==> src/rtl/fetch_pkg.sv <==
// Shared types and constants for the instruction fetch stage.
package fetch_pkg;

    localparam int XLEN = 32;

    // PC the fetch stage starts from after reset unless overridden.
    localparam logic [XLEN-1:0] RESET_PC_DEFAULT = 32'h0000_0000;

    // addi x0, x0, 0 -- presented on instr while the buffer is empty.
    localparam logic [XLEN-1:0] INSTR_NOP = 32'h0000_0013;

    // One buffered fetch result: the word and the PC it was fetched from.
    typedef struct packed {
        logic [XLEN-1:0] pc;
        logic [XLEN-1:0] instr;
    } fetch_entry_t;

endpackage

==> src/rtl/fetch_fifo.sv <==
// Small in-order buffer of fetch results. Flush beats push and pop.
module fetch_fifo
    import fetch_pkg::*;
#(
    parameter  int DEPTH = 2,
    localparam int CNT_W = $clog2(DEPTH + 1)
) (
    input  logic               clk,
    input  logic               reset,
    input  logic               push,
    input  fetch_entry_t       push_data,
    input  logic               pop,
    input  logic               flush,
    output fetch_entry_t       head,
    output logic               full,
    output logic               empty,
    output logic [CNT_W-1:0]   count
);

    localparam int               PTR_W = (DEPTH > 1) ? $clog2(DEPTH) : 1;
    localparam logic [PTR_W-1:0] LAST  = PTR_W'(DEPTH - 1);

    fetch_entry_t     mem_q [DEPTH];
    fetch_entry_t     mem_d [DEPTH];
    logic [PTR_W-1:0] wr_ptr_q, wr_ptr_d;
    logic [PTR_W-1:0] rd_ptr_q, rd_ptr_d;
    logic [CNT_W-1:0] count_q, count_d;
    logic             do_push, do_pop;

    assign full  = (count_q == CNT_W'(DEPTH));
    assign empty = (count_q == '0);
    assign count = count_q;
    assign head  = mem_q[rd_ptr_q];

    // Next pointers, count and storage contents; flush empties the buffer outright.
    always_comb begin
        // NOTE: every signal written here gets its default first, so no path can leave it unassigned and infer a latch.
        mem_d    = mem_q;
        wr_ptr_d = wr_ptr_q;
        rd_ptr_d = rd_ptr_q;
        do_push  = push && !flush;
        do_pop   = pop && !flush && !empty;

        if (do_push) begin
            mem_d[wr_ptr_q] = push_data;
            wr_ptr_d        = (wr_ptr_q == LAST) ? '0 : wr_ptr_q + PTR_W'(1);
        end
        if (do_pop) begin
            rd_ptr_d = (rd_ptr_q == LAST) ? '0 : rd_ptr_q + PTR_W'(1);
        end
        count_d = count_q + CNT_W'(do_push) - CNT_W'(do_pop);

        if (flush) begin
            wr_ptr_d = '0;
            rd_ptr_d = '0;
            count_d  = '0;
        end
    end

    // Control state register with synchronous reset.
    always_ff @(posedge clk) begin
        // NOTE: sequential state uses non-blocking assignments so every flop samples pre-edge values.
        if (reset) begin
            wr_ptr_q <= '0;
            rd_ptr_q <= '0;
            count_q  <= '0;
        end else begin
            wr_ptr_q <= wr_ptr_d;
            rd_ptr_q <= rd_ptr_d;
            count_q  <= count_d;
        end
    end

    // Entry storage.
    always_ff @(posedge clk) begin
        // NOTE: storage is deliberately not reset; count and pointers alone define which entries are valid.
        mem_q <= mem_d;
    end

endmodule

==> src/rtl/fetch_unit.sv <==
// Instruction fetch stage: owns the PC, issues credit-limited word fetches,
// buffers responses in order and drops stale responses after a redirect.
module fetch_unit
    import fetch_pkg::*;
#(
    parameter logic [XLEN-1:0] RESET_PC   = RESET_PC_DEFAULT,
    parameter int              FIFO_DEPTH = 2
) (
    input  logic            clk,
    input  logic            reset,
    output logic            imem_req,
    output logic [XLEN-1:0] imem_addr,
    input  logic            imem_gnt,
    input  logic            imem_rvalid,
    input  logic [XLEN-1:0] imem_rdata,
    input  logic            redirect_valid,
    input  logic [XLEN-1:0] redirect_pc,
    output logic            instr_valid,
    output logic [XLEN-1:0] instr,
    output logic [XLEN-1:0] instr_pc,
    input  logic            instr_ready
);

    localparam int CNT_W  = $clog2(FIFO_DEPTH + 1);
    localparam int USED_W = CNT_W + 1;

    logic [XLEN-1:0]   fetch_pc_q, fetch_pc_d;
    logic [XLEN-1:0]   resp_pc_q, resp_pc_d;
    logic [CNT_W-1:0]  outstanding_q, outstanding_d;
    logic [CNT_W-1:0]  discard_q, discard_d;
    logic              started_q, started_d;

    logic [CNT_W-1:0]  fifo_count;
    logic              fifo_full, fifo_empty;
    fetch_entry_t      fifo_head, push_entry;
    logic [USED_W-1:0] used;
    logic [XLEN-1:0]   target;
    logic              pop, push, grant;

    // started_q keeps the request low for the first cycle after reset.
    assign instr_valid = !fifo_empty && !reset;
    assign pop         = instr_valid && instr_ready;
    assign used        = USED_W'(fifo_count) + USED_W'(outstanding_q) - USED_W'(pop);
    assign imem_req    = started_q && !reset && !redirect_valid && (used < USED_W'(FIFO_DEPTH));
    assign grant       = imem_req && imem_gnt;
    assign push        = imem_rvalid && !redirect_valid && (discard_q == '0);
    assign imem_addr   = fetch_pc_q;
    assign target      = redirect_pc & ~32'd3;
    assign push_entry  = '{pc: resp_pc_q, instr: imem_rdata};
    assign instr       = instr_valid ? fifo_head.instr : INSTR_NOP;
    assign instr_pc    = fifo_head.pc;

    fetch_fifo #(
        .DEPTH (FIFO_DEPTH)
    ) u_fifo (
        .clk       (clk),
        .reset     (reset),
        .push      (push),
        .push_data (push_entry),
        .pop       (pop),
        .flush     (redirect_valid),
        .head      (fifo_head),
        .full      (fifo_full),
        .empty     (fifo_empty),
        .count     (fifo_count)
    );

    // Next PC, response PC and in-flight bookkeeping.
    always_comb begin
        started_d     = 1'b1;
        fetch_pc_d    = fetch_pc_q;
        resp_pc_d     = resp_pc_q;
        discard_d     = discard_q;
        outstanding_d = outstanding_q + CNT_W'(grant) - CNT_W'(imem_rvalid);

        if (grant) begin
            fetch_pc_d = fetch_pc_q + 32'd4;
        end
        if (push) begin
            resp_pc_d = resp_pc_q + 32'd4;
        end
        if (imem_rvalid && (discard_q != '0)) begin
            discard_d = discard_q - CNT_W'(1);
        end

        // outstanding_q counts stale and live requests alike, so after a redirect
        // everything still in flight (less this cycle's response) is stale: this is
        // the old discard count plus the live in-flight requests.
        if (redirect_valid) begin
            fetch_pc_d = target;
            resp_pc_d  = target;
            discard_d  = outstanding_q - CNT_W'(imem_rvalid);
        end
    end

    // State register with synchronous reset.
    always_ff @(posedge clk) begin
        if (reset) begin
            started_q     <= 1'b0;
            fetch_pc_q    <= RESET_PC;
            resp_pc_q     <= RESET_PC;
            outstanding_q <= '0;
            discard_q     <= '0;
        end else begin
            started_q     <= started_d;
            fetch_pc_q    <= fetch_pc_d;
            resp_pc_q     <= resp_pc_d;
            outstanding_q <= outstanding_d;
            discard_q     <= discard_d;
        end
    end

    // The credit rule must make a push into a full buffer impossible.
    a_no_overflow: assert property (@(posedge clk) disable iff (reset)
        (push && fifo_full) |-> pop);

    // Memory never answers a request that was not granted.
    a_no_orphan_rvalid: assert property (@(posedge clk) disable iff (reset)
        imem_rvalid |-> (outstanding_q != '0));

endmodule

==> config.mk <==
export PLATFORM = ihp-sg13g2
export DESIGN_NAME = fetch_unit
export DESIGN_NICKNAME = d
export VERILOG_FILES = /design/src/rtl/fetch_pkg.sv /design/src/rtl/fetch_fifo.sv /design/src/rtl/fetch_unit.sv
export SDC_FILE = /design/constraint.sdc
export NUM_CORES = 1
export LEC_CHECK = 0
export ABC_AREA = 1
export CORE_AREA = 24 24 165 273
export DETAILED_ROUTE_END_ITERATION = 10
export DIE_AREA = 0 0 189 297
export DONT_BUFFER_PORTS = 1
export GPL_ROUTABILITY_DRIVEN = 0
export GPL_TIMING_DRIVEN = 0
export PLACE_DENSITY = 0.78
export SYNTH_ARGS = -nofsm -noshare
export SYNTH_HDL_FRONTEND = slang
export SYNTH_HIERARCHICAL = 1
export SYNTH_SLANG_ARGS = --single-unit
==> constraint.sdc <==
create_clock -name clk -period 2.8 [get_ports clk]
set_clock_uncertainty 0.2 [all_clocks]
set_input_delay 0 -clock clk [delete_from_list [all_inputs] [get_ports clk]]
set_output_delay 0 -clock clk [all_outputs]
set_load 0.02 [all_outputs]
==> flow_metrics.tcl, run 1 <==
set metrics [dict create \
    wl_metal2_mm 24.8 \
    power_leakage_nw 803 \
    grt_usage_pct 10.5 \
    ys_warn_count 4 \
    tns_ps -208 \
    p_total_mw 7.82 \
    fin_crit_ps 2890 \
    syn_to_final_growth_pct 34.8 \
    fin_ws_ps -91.7 \
    std_cell_rows 65 \
    tapCellCount 0 \
    relSlewSlack_pct 73.7 \
    maxSlewViolCount 0 \
    clk_pin_slew_ps 30 \
    port_buffers 0 \
    crit_arrival_ps 2930 \
    min_path_type "in -> reg" \
    postRouteAntennaNets 0 \
    setup_viol 3 \
    cp_data_required_time_ps 2840 \
    overflow 0 \
    clock_sinks 197 \
    max_freq_ghz 0.346 \
    start_kind "flop" \
    clockRootBuffer "buf_8" \
    final_area_um2 25300 \
    vias 9844 \
    n_antenna_cell 0 \
    end_kind "flop" \
    synth.avg_cell_area_um2 16.7 \
    clk_latency_ps 370 \
    placedCellCount 1385 \
    max_cap_viol_count 0 \
    coreArea_um2 34600 \
    clock_path_buffers 3 \
    worstPathMaxFanout 6 \
    dieArea_um2 56100 \
    cts_tree "built" \
    worst_slew_pin_slew_ps 660 \
    initial_core_util_pct 54.4 \
    htreeDepth 5 \
    dp_hpwl_mm 32.2 \
    post_dp_cell_area_um2 20700 \
    outcome "complete, but fails checks" \
    syn-instance-count 1127 \
    dieWidth_um 189 \
    report.final.hold_viol_count 0 \
    rsz0062_at_grt "yes" \
    pre_cts_slack_ps -1030 \
    p_per_area_nw_per_um2 309 \
    die_y_um 297 \
    wl_per_cell_um 28.3 \
    antenna_found_initial 0 \
    timing.final.crit_share_pct 103 \
    grt_pass1_wl_mm 66.9 \
    drv_fanout 1 \
    viasPerCell 5.97 \
    routed-wl-metal3_mm 17.3 \
    drive_above_1_share_pct 8.79 \
    first_pass_iters 5 \
    drt_drc_violations_left 0 \
    worstSetupPathType "reg -> reg" \
    violations "fanout limit, setup timing" \
    final_util_pct 73.3 \
    cts-buffers-inserted 49 \
    ioPinCount 168 \
    final_nets 1717 \
    wl_metal4_mm 4.56 \
    instances_no_fill 1650 \
    ir_drop_mv 6.51 \
    wl_mm 46.6 \
    netlist_area_um2 18800 \
    grt_pass1_vias 9197 \
    drt_iter0_markers 658 \
    grt_max_degree 17 \
    fin_hold_ws_ps 35.5 \
]
## state kept, by name, indices dropped and copies added, names as in the netlist
| name | cells |
|---|---|
| u_fifo/mem_q | 128 |
| started_q | 1 |
| u_fifo/count | 2 |
| outstanding_q | 2 |
| imem_addr | 30 |
| u_fifo/rd_ptr_q | 1 |
| u_fifo/wr_ptr_q | 1 |
| resp_pc_q | 30 |
| discard_q | 2 |
## worst paths after layout
check | from | end | slack (ps) | cells past startpoint
setup / recovery | imem_addr[2] | imem_addr[31] | -90 | 19
hold / removal | redirect_pc[4] | imem_addr[4] | 40 | 4
setup reg to reg | imem_addr[2] | imem_addr[31] | -90 | 19
hold reg to reg | u_fifo/mem_q[113] | u_fifo/mem_q[113] | 90 | 2
## power by group
| part | switching (mW) | internal (mW) |
|---|---|---|
| Clock | 0.870 | 1.70 |
| Combinational | 0.421 | 0.420 |
| Sequential | 0.153 | 4.25 |
| Total | 1.44 | 6.37 |
## cell usage in the layout, fill, tap and decap left out, types with 2 or more instances in the layout
cell,count
tielo,4
and2_1,3
buf_16,33
nor2_1,17
a21oi_2,2
dlygate4sd3_1,143
nand4_1,11
o21ai_1,153
mux2_1,64
nor3_2,15
buf_8,53
nand3_1,37
tiehi,197
inv_1,134
nor2b_2,2
xor2_1,5
a21oi_1,99
nor2b_1,34
a21o_1,3
buf_2,16
nand3b_1,10
dfrbpq_2,7
nor2_2,5
nand2_2,8
dfrbpq_1,190
a221oi_1,4
xnor2_1,11
buf_1,137
nand2b_1,15
nand2_1,202
a22oi_1,28
nor3_1,3
## critical path, cell delays in order (launching register included)
cell and delay, ps:
dfrbpq_2 260, nand3_1 130, nor2b_2 120, nand4_1 130
buf_2 130, nor3_2 140, nand4_1 140, buf_2 130
nor3_2 100, nand4_1 110, buf_2 120, nor3_2 130
nand3_1 170, nor3_2 160, nand3_1 140, nor3_2 200
nand2_2 90, nand2_2 40, nand3_1 80, a21oi_2 70
## timing repair
item	4_1_cts	5_1_grt
hold endpoints to repair	145	0
hold buffers	143	0
setup buffers	19	46
gates resized for setup	34	24
pin swaps	10	29
setup endpoints to repair	150	78
## metal layers
| metal | up-vias | part of all wire, % | track usage (%) |
|---|---|---|---|
| Metal1 | 4761 | - | - |
| Metal2 | 4557 | 53 | 28.8 |
| Metal3 | 526 | 37 | 13.5 |
| Metal4 | 0 | 9.8 | 1.46 |
| Metal5 | - | 0 | 0 |
## area by class of cell
| cell class | instances | area [um2] |
|---|---|---|
| Fill cell | 1372 | 9230 |
| Sequential cell | 197 | 9660 |
| Buffer | 63 | 1320 |
| Clock buffer | 49 | 1500 |
| Multi-Input combinational cell | 733 | 7220 |
| Inverter | 131 | 728 |
| Timing Repair Buffer | 271 | 3410 |
| Tie cell | 201 | 1460 |
| Clock inverter | 5 | 27.2 |
(Power assumes the default switching activity.)
==> inputs of run 2 (changes only) <==
--- a/config.mk
+++ b/config.mk
@@ -6,13 +6,13 @@
 export NUM_CORES = 1
 export LEC_CHECK = 0
 export ABC_AREA = 1
-export CORE_AREA = 24 24 165 273
+export CORE_AREA = 24 24 237 399
 export DETAILED_ROUTE_END_ITERATION = 10
-export DIE_AREA = 0 0 189 297
+export DIE_AREA = 0 0 261 423
 export DONT_BUFFER_PORTS = 1
 export GPL_ROUTABILITY_DRIVEN = 0
 export GPL_TIMING_DRIVEN = 0
-export PLACE_DENSITY = 0.78
+export PLACE_DENSITY = 0.42
 export SYNTH_ARGS = -nofsm -noshare
 export SYNTH_HDL_FRONTEND = slang
 export SYNTH_HIERARCHICAL = 1
==> run 2 against run 1 <==
The flow finishes with violations (fanout limit). Highest routed layer is now Metal5. Hold slack better by 0.55 ps. Sequential share of layout area is essentially flat. Largest power group unchanged. Sequential cell count stayed put. Register-to-register slack improved by 110 ps. Critical endpoint unchanged. Cell area hardly changed.
==> flow_metrics.tcl, run 2 (synthesized netlist as in run 1, its figures left out) <==
set metrics [dict create \
    grt_pass1_wl_mm 72.9 \
    wl_mm 51.2 \
    vias 8864 \
    grt_max_degree 17 \
    regArea_um2 9660 \
    ioPinCount 168 \
    startpoint "imem_addr[3]" \
    dieWidth_um 261 \
    cts_tree "built" \
    wl_per_cell_um 32.0 \
    power_frac_seq_pct 50.1 \
    min_path_type "in -> reg" \
    final_area_um2 25300 \
    coreArea_um2 78800 \
    final_nets 1666 \
    clock_path_buffers 3 \
    pre_cts_slack_ps -1090 \
    timing.final.crit_share_pct 99.3 \
    end_kind "flop" \
    drt_drc_violations_left 0 \
    worstPathMaxFanout 5 \
    outcome "complete, but fails checks" \
    fin_ws_ps 19.9 \
    die_y_um 423 \
    first_pass_iters 4 \
    worst_slew_pin_slew_ps 488 \
    start_kind "flop" \
    r2r-end "imem_addr[31]" \
    syn_to_final_growth_pct 34.7 \
    clk_latency_ps 300 \
    n_antenna_cell 0 \
    layout_common_cells "nand2_1 (202), tiehi (197), dfrbpq_1 (190), o21ai_1 (153), inv_1 (134)" \
    p_total_mw 8.79 \
    clock_sinks 197 \
    reg2reg_slack_ps 20 \
    tns_ps 0 \
    antenna_found_initial 0 \
    postRouteAntennaNets 0 \
    tapCellCount 0 \
    hold_depth 3 \
    drv_fanout 1 \
    initial_core_util_pct 23.9 \
    maxSlewViolCount 0 \
    multi_input_area_um2 7230 \
    dieArea_um2 110000 \
    largest_reg_flops 128 \
    drt_iter0_markers 339 \
    cts-buffers-inserted 49 \
    cp_data_required_time_ps 2760 \
    grt_pass1_vias 9117 \
    drive_above_1_share_pct 9.26 \
    fillers 5192 \
    grt_usage_pct 6.07 \
    max_cap_viol_count 0 \
    largest-register "u_fifo/mem_q" \
    instances_no_fill 1599 \
    std_cell_rows 98 \
    clockRootBuffer "buf_16" \
    port_buffers 0 \
    placedCellCount 1386 \
    max_freq_ghz 0.360 \
    relSlewSlack_pct 80.5 \
    fin_hold_ws_ps 36.1 \
    reg2regPathDepth 18 \
    final_common_cell "nand2_1" \
    ir_drop_mv 4.70 \
    r2r-start "imem_addr[3]" \
    viasPerCell 5.54 \
    p_int_mw 7.18 \
    overflow 0 \
    violations "fanout limit" \
    setup_viol 0 \
    fin_crit_ps 2780 \
    worstSetupPathType "reg -> reg" \
    final_util_pct 32.1 \
    rsz0062_at_grt "yes" \
    p_switching_mw 1.61 \
    dp_hpwl_mm 40.4 \
    crit_arrival_ps 2740 \
    report.final.hold_viol_count 0 \
    power_leakage_nw 3490 \
    clk_pin_slew_ps 20 \
    p_per_area_nw_per_um2 347 \
    combPwrFrac_pct 8.9 \
    post_dp_cell_area_um2 20700 \
    cp-endpoint "imem_addr[31]" \
    pwr-share-clk_pct 41.0 \
    swShare_pct 18.3 \
    htreeDepth 5 \
]
-- run 2: cell count changes in the layout (fill, tap and decap cells not counted), moves of 2 or more --
cell and delta:
buf_8 -37, dlygate4sd3_1 -36, buf_16 +33, buf_1 -17, buf_2 +3, buf_4 +3
nor2_1 +2, nor2_2 -2, nor3_1 -2, nor3_2 +2
-- run 2: metal layers --
| metal | GRT usage, % | wire length [um] |
|---|---|---|
| Metal2 | 16.3 | 29700 |
| Metal3 | 8.43 | 19800 |
| Metal4 | 0.422 | 1710 |
| Metal5 | 0 | 2 |
-- run 2: repair_timing --
action                                  CTS  global route
setup buffers                            19            31
hold endpoints to repair                140             0
pin swaps                                10            24
gates resized for setup                  33            21
hold buffers                            107             0
endpoints found under the setup margin  156            40
-- run 2: worst min path at each step --
stage / startpoint / endpoint / slack [ps]
detailed placement: imem_rdata[26] / u_fifo/mem_q[26] / -70
finish: imem_rdata[31] / u_fifo/mem_q[31] / 40
CTS: imem_rdata[25] / u_fifo/mem_q[89] / 6
floorplan: reset / instr_valid / -110
global route: imem_rdata[31] / u_fifo/mem_q[31] / 7
global placement: redirect_pc[14] / imem_addr[14] / -70
-- run 2: power groups by stage --
stage | clock network (mW) | logic (mW) | registers (mW)
global route | 3.81 | 0.882 | 4.43
floorplan | 0 | 0.514 | 4.39
detailed placement | 0 | 0.688 | 4.43
CTS | 3.69 | 0.793 | 4.40
finish | 3.61 | 0.784 | 4.40
global placement | 0 | 0.660 | 4.42
-- run 2: cell type report --
type | instances | area share, %
Clock inverter | 5 | 0.107
Clock buffer | 49 | 8.78
Buffer | 63 | 5.20
Sequential cell | 197 | 38.2
Multi-Input combinational cell | 733 | 28.6
Timing Repair Buffer | 220 | 10.6
Tie cell | 201 | 5.76
Inverter | 131 | 2.85
-- run 2: worst max-delay path, stage by stage (launching register included) --
cell,delay (ps)
dfrbpq_2,250
nand3_1,140
nor2b_2,90
nand4_1,100
buf_2,120
nor3_2,120
nand4_1,210
nor3_2,160
nand4_1,110
buf_2,120
nor3_2,120
nand3_1,160
nor3_2,160
nand3_1,150
nor3_2,170
nand2_2,80
nand2_2,40
nand3_1,80
a21oi_2,70
==> inputs of run 3 (changes only) <==
--- a/config.mk
+++ b/config.mk
@@ -6,13 +6,13 @@
 export NUM_CORES = 1
 export LEC_CHECK = 0
 export ABC_AREA = 1
-export CORE_AREA = 24 24 237 399
+export CORE_AREA = 20 20 185 311
 export DETAILED_ROUTE_END_ITERATION = 10
-export DIE_AREA = 0 0 261 423
+export DIE_AREA = 0 0 205 331
 export DONT_BUFFER_PORTS = 1
 export GPL_ROUTABILITY_DRIVEN = 0
 export GPL_TIMING_DRIVEN = 0
-export PLACE_DENSITY = 0.42
+export PLACE_DENSITY_LB_ADDON = 0.12
 export SYNTH_ARGS = -nofsm -noshare
 export SYNTH_HDL_FRONTEND = slang
 export SYNTH_HIERARCHICAL = 1
==> run 3 against run 2 <==
The flow still finishes with violations (fanout limit). Utilization rose by 22 points. Total power is 0.48% lower. Critical path type unchanged. First-iteration DRC count increased by 47%. Clock power fell by 1%. Worst setup slack improved by 41 ps.
==> flow_metrics.tcl, run 3 (synthesized netlist as in run 1, its figures left out) <==
set metrics [dict create \
    std_cell_rows 76 \
    syn_to_final_growth_pct 35.7 \
    maxSlewViolCount 0 \
    cp_top_family "buffers and inverters" \
    start_kind "flop" \
    swShare_pct 17.8 \
    worstPathMaxFanout 5 \
    r2r-end "resp_pc_q[8]" \
    combPwrFrac_pct 8.9 \
    dieWidth_um 205 \
    violations "fanout limit" \
    wl_metal4_mm 2.28 \
    min_path_type "in -> reg" \
    final_common_cell "nand2_1" \
    n_antenna_cell 0 \
    max_cap_viol_count 0 \
    reg2reg_slack_ps 60 \
    rsz0062_at_grt "yes" \
    final_nets 1692 \
    power_frac_seq_pct 50.3 \
    p_switching_mw 1.56 \
    r2r-start "resp_pc_q[3]" \
    clock_sinks 197 \
    tapCellCount 0 \
    wl_metal2_mm 25.4 \
    power_leakage_nw 1540 \
    p_total_mw 8.75 \
    drive_above_1_share_pct 8.68 \
    antenna_found_initial 0 \
    vias 9051 \
    tns_ps 0 \
    first_pass_iters 4 \
    hp-start "imem_rdata[16]" \
    p_per_area_nw_per_um2 343 \
    reg2regPathDepth 29 \
    outcome "complete, but fails checks" \
    setup_viol 0 \
    htreeDepth 5 \
    largest-register "u_fifo/mem_q" \
    grt_pass1_vias 8967 \
    max_freq_ghz 0.365 \
    multi_input_area_um2 7200 \
    pwr-share-clk_pct 40.8 \
    crit_path_top_delay_cell "dfrbpq_2" \
    ir_drop_mv 5.44 \
    cts_tree "built" \
    clk_pin_slew_ps 20 \
    largest_reg_flops 128 \
    grt_usage_pct 8.68 \
    die_y_um 331 \
    crit_top_cell "buf_1" \
    viasPerCell 5.57 \
    worst_slew_pin_slew_ps 491 \
    drt_iter0_markers 499 \
    crit_cells 29 \
    cts-buffers-inserted 49 \
    report.final.hold_viol_count 0 \
    initial_core_util_pct 39.7 \
    port_buffers 0 \
    coreArea_um2 47300 \
    dieArea_um2 67900 \
    grt_max_degree 17 \
    end_kind "flop" \
    clk_latency_ps 290 \
    postRouteAntennaNets 0 \
    cp_data_required_time_ps 2770 \
    crit_arrival_ps 2700 \
    regArea_um2 9660 \
    relSlewSlack_pct 80.4 \
    drt_drc_violations_left 0 \
    routed-wl-metal3_mm 17.0 \
    startpoint "resp_pc_q[3]" \
    wl_mm 44.7 \
    overflow 0 \
    fillers 2640 \
    cp-endpoint "resp_pc_q[8]" \
    ioPinCount 168 \
    grt_pass1_wl_mm 65.1 \
    fin_crit_ps 2740 \
    timing.final.crit_share_pct 97.8 \
    dp_hpwl_mm 34.0 \
    crit_buf_inv 24 \
    wl_per_cell_um 27.5 \
    clock_path_buffers 3 \
    worstSetupPathType "reg -> reg" \
    layout_common_cells "nand2_1 (204), tiehi (197), dfrbpq_1 (190), o21ai_1 (153), buf_1 (139)" \
    critPathMaxStageDelay_ps 200 \
    drv_fanout 1 \
    clockRootBuffer "buf_16" \
    p_int_mw 7.19 \
]
run 3: worst reg2reg max path: cells and delay by family, from the launching register on:
kind / cells / stage delay (ps)
flops: 1 / 200
compound gates: 2 / 130
buf+inv: 24 / 1630
simple gates: 3 / 430
run 3: power by group through the flow:
stage	registers, mW	logic (mW)	clock network, mW
after CTS	4.40	0.771	3.61
after floorplan	4.39	0.514	0
after global routing	4.43	0.870	3.74
after detailed placement	4.43	0.665	0
final	4.40	0.780	3.57
after global placement	4.42	0.637	0
run 3: metal layers:
metal   track usage (%)  up-vias  share of wire, %
Metal3             11.7      238                38
Metal5                0        -                 0
Metal1                -     4715                 -
Metal4            0.386        0               5.1
Metal2             24.1     4098                57
run 3: cell type report:
cell class                      count  area share [%]
Tie cell                          201            5.72
Clock buffer                       49            8.71
Clock inverter                      5           0.107
Sequential cell                   197            37.9
Timing Repair Buffer              246            11.4
Buffer                             63            5.11
Inverter                          131            2.81
Multi-Input combinational cell    733            28.2
run 3: how the worst min path moves through the flow:
stage | cells after the start | to | slack [ps]
floorplan | 1 | instr_valid | -110
global placement | 2 | imem_addr[14] | -70
detailed placement | 2 | resp_pc_q[10] | -70
CTS | 3 | u_fifo/mem_q[16] | 0.6
global route | 3 | u_fifo/mem_q[80] | 20
finish | 3 | u_fifo/mem_q[80] | 40
run 3: timing repair:
item                                    4_1_cts  5_1_grt
setup buffers                                20       47
gates resized for setup                      29       17
pin swaps                                    11       20
hold buffers                                109        7
hold endpoints to repair                    140       13
endpoints found under the setup margin      150      134
run 3: per-stage QoR:
step	setup slack [ps]	hold slack (ps)	instance area [um2]	cells	util [%]
after floorplan	148	-111	20200	1325	-
after global placement	-628	-73.5	20200	1325	42.8
after detailed placement	-910	-69.1	20700	1385	43.7
after CTS	9.91	0.579	25000	1568	52.8
after global routing	-154	16.7	25500	1625	53.9
final	61.3	36.5	25500	1625	53.9
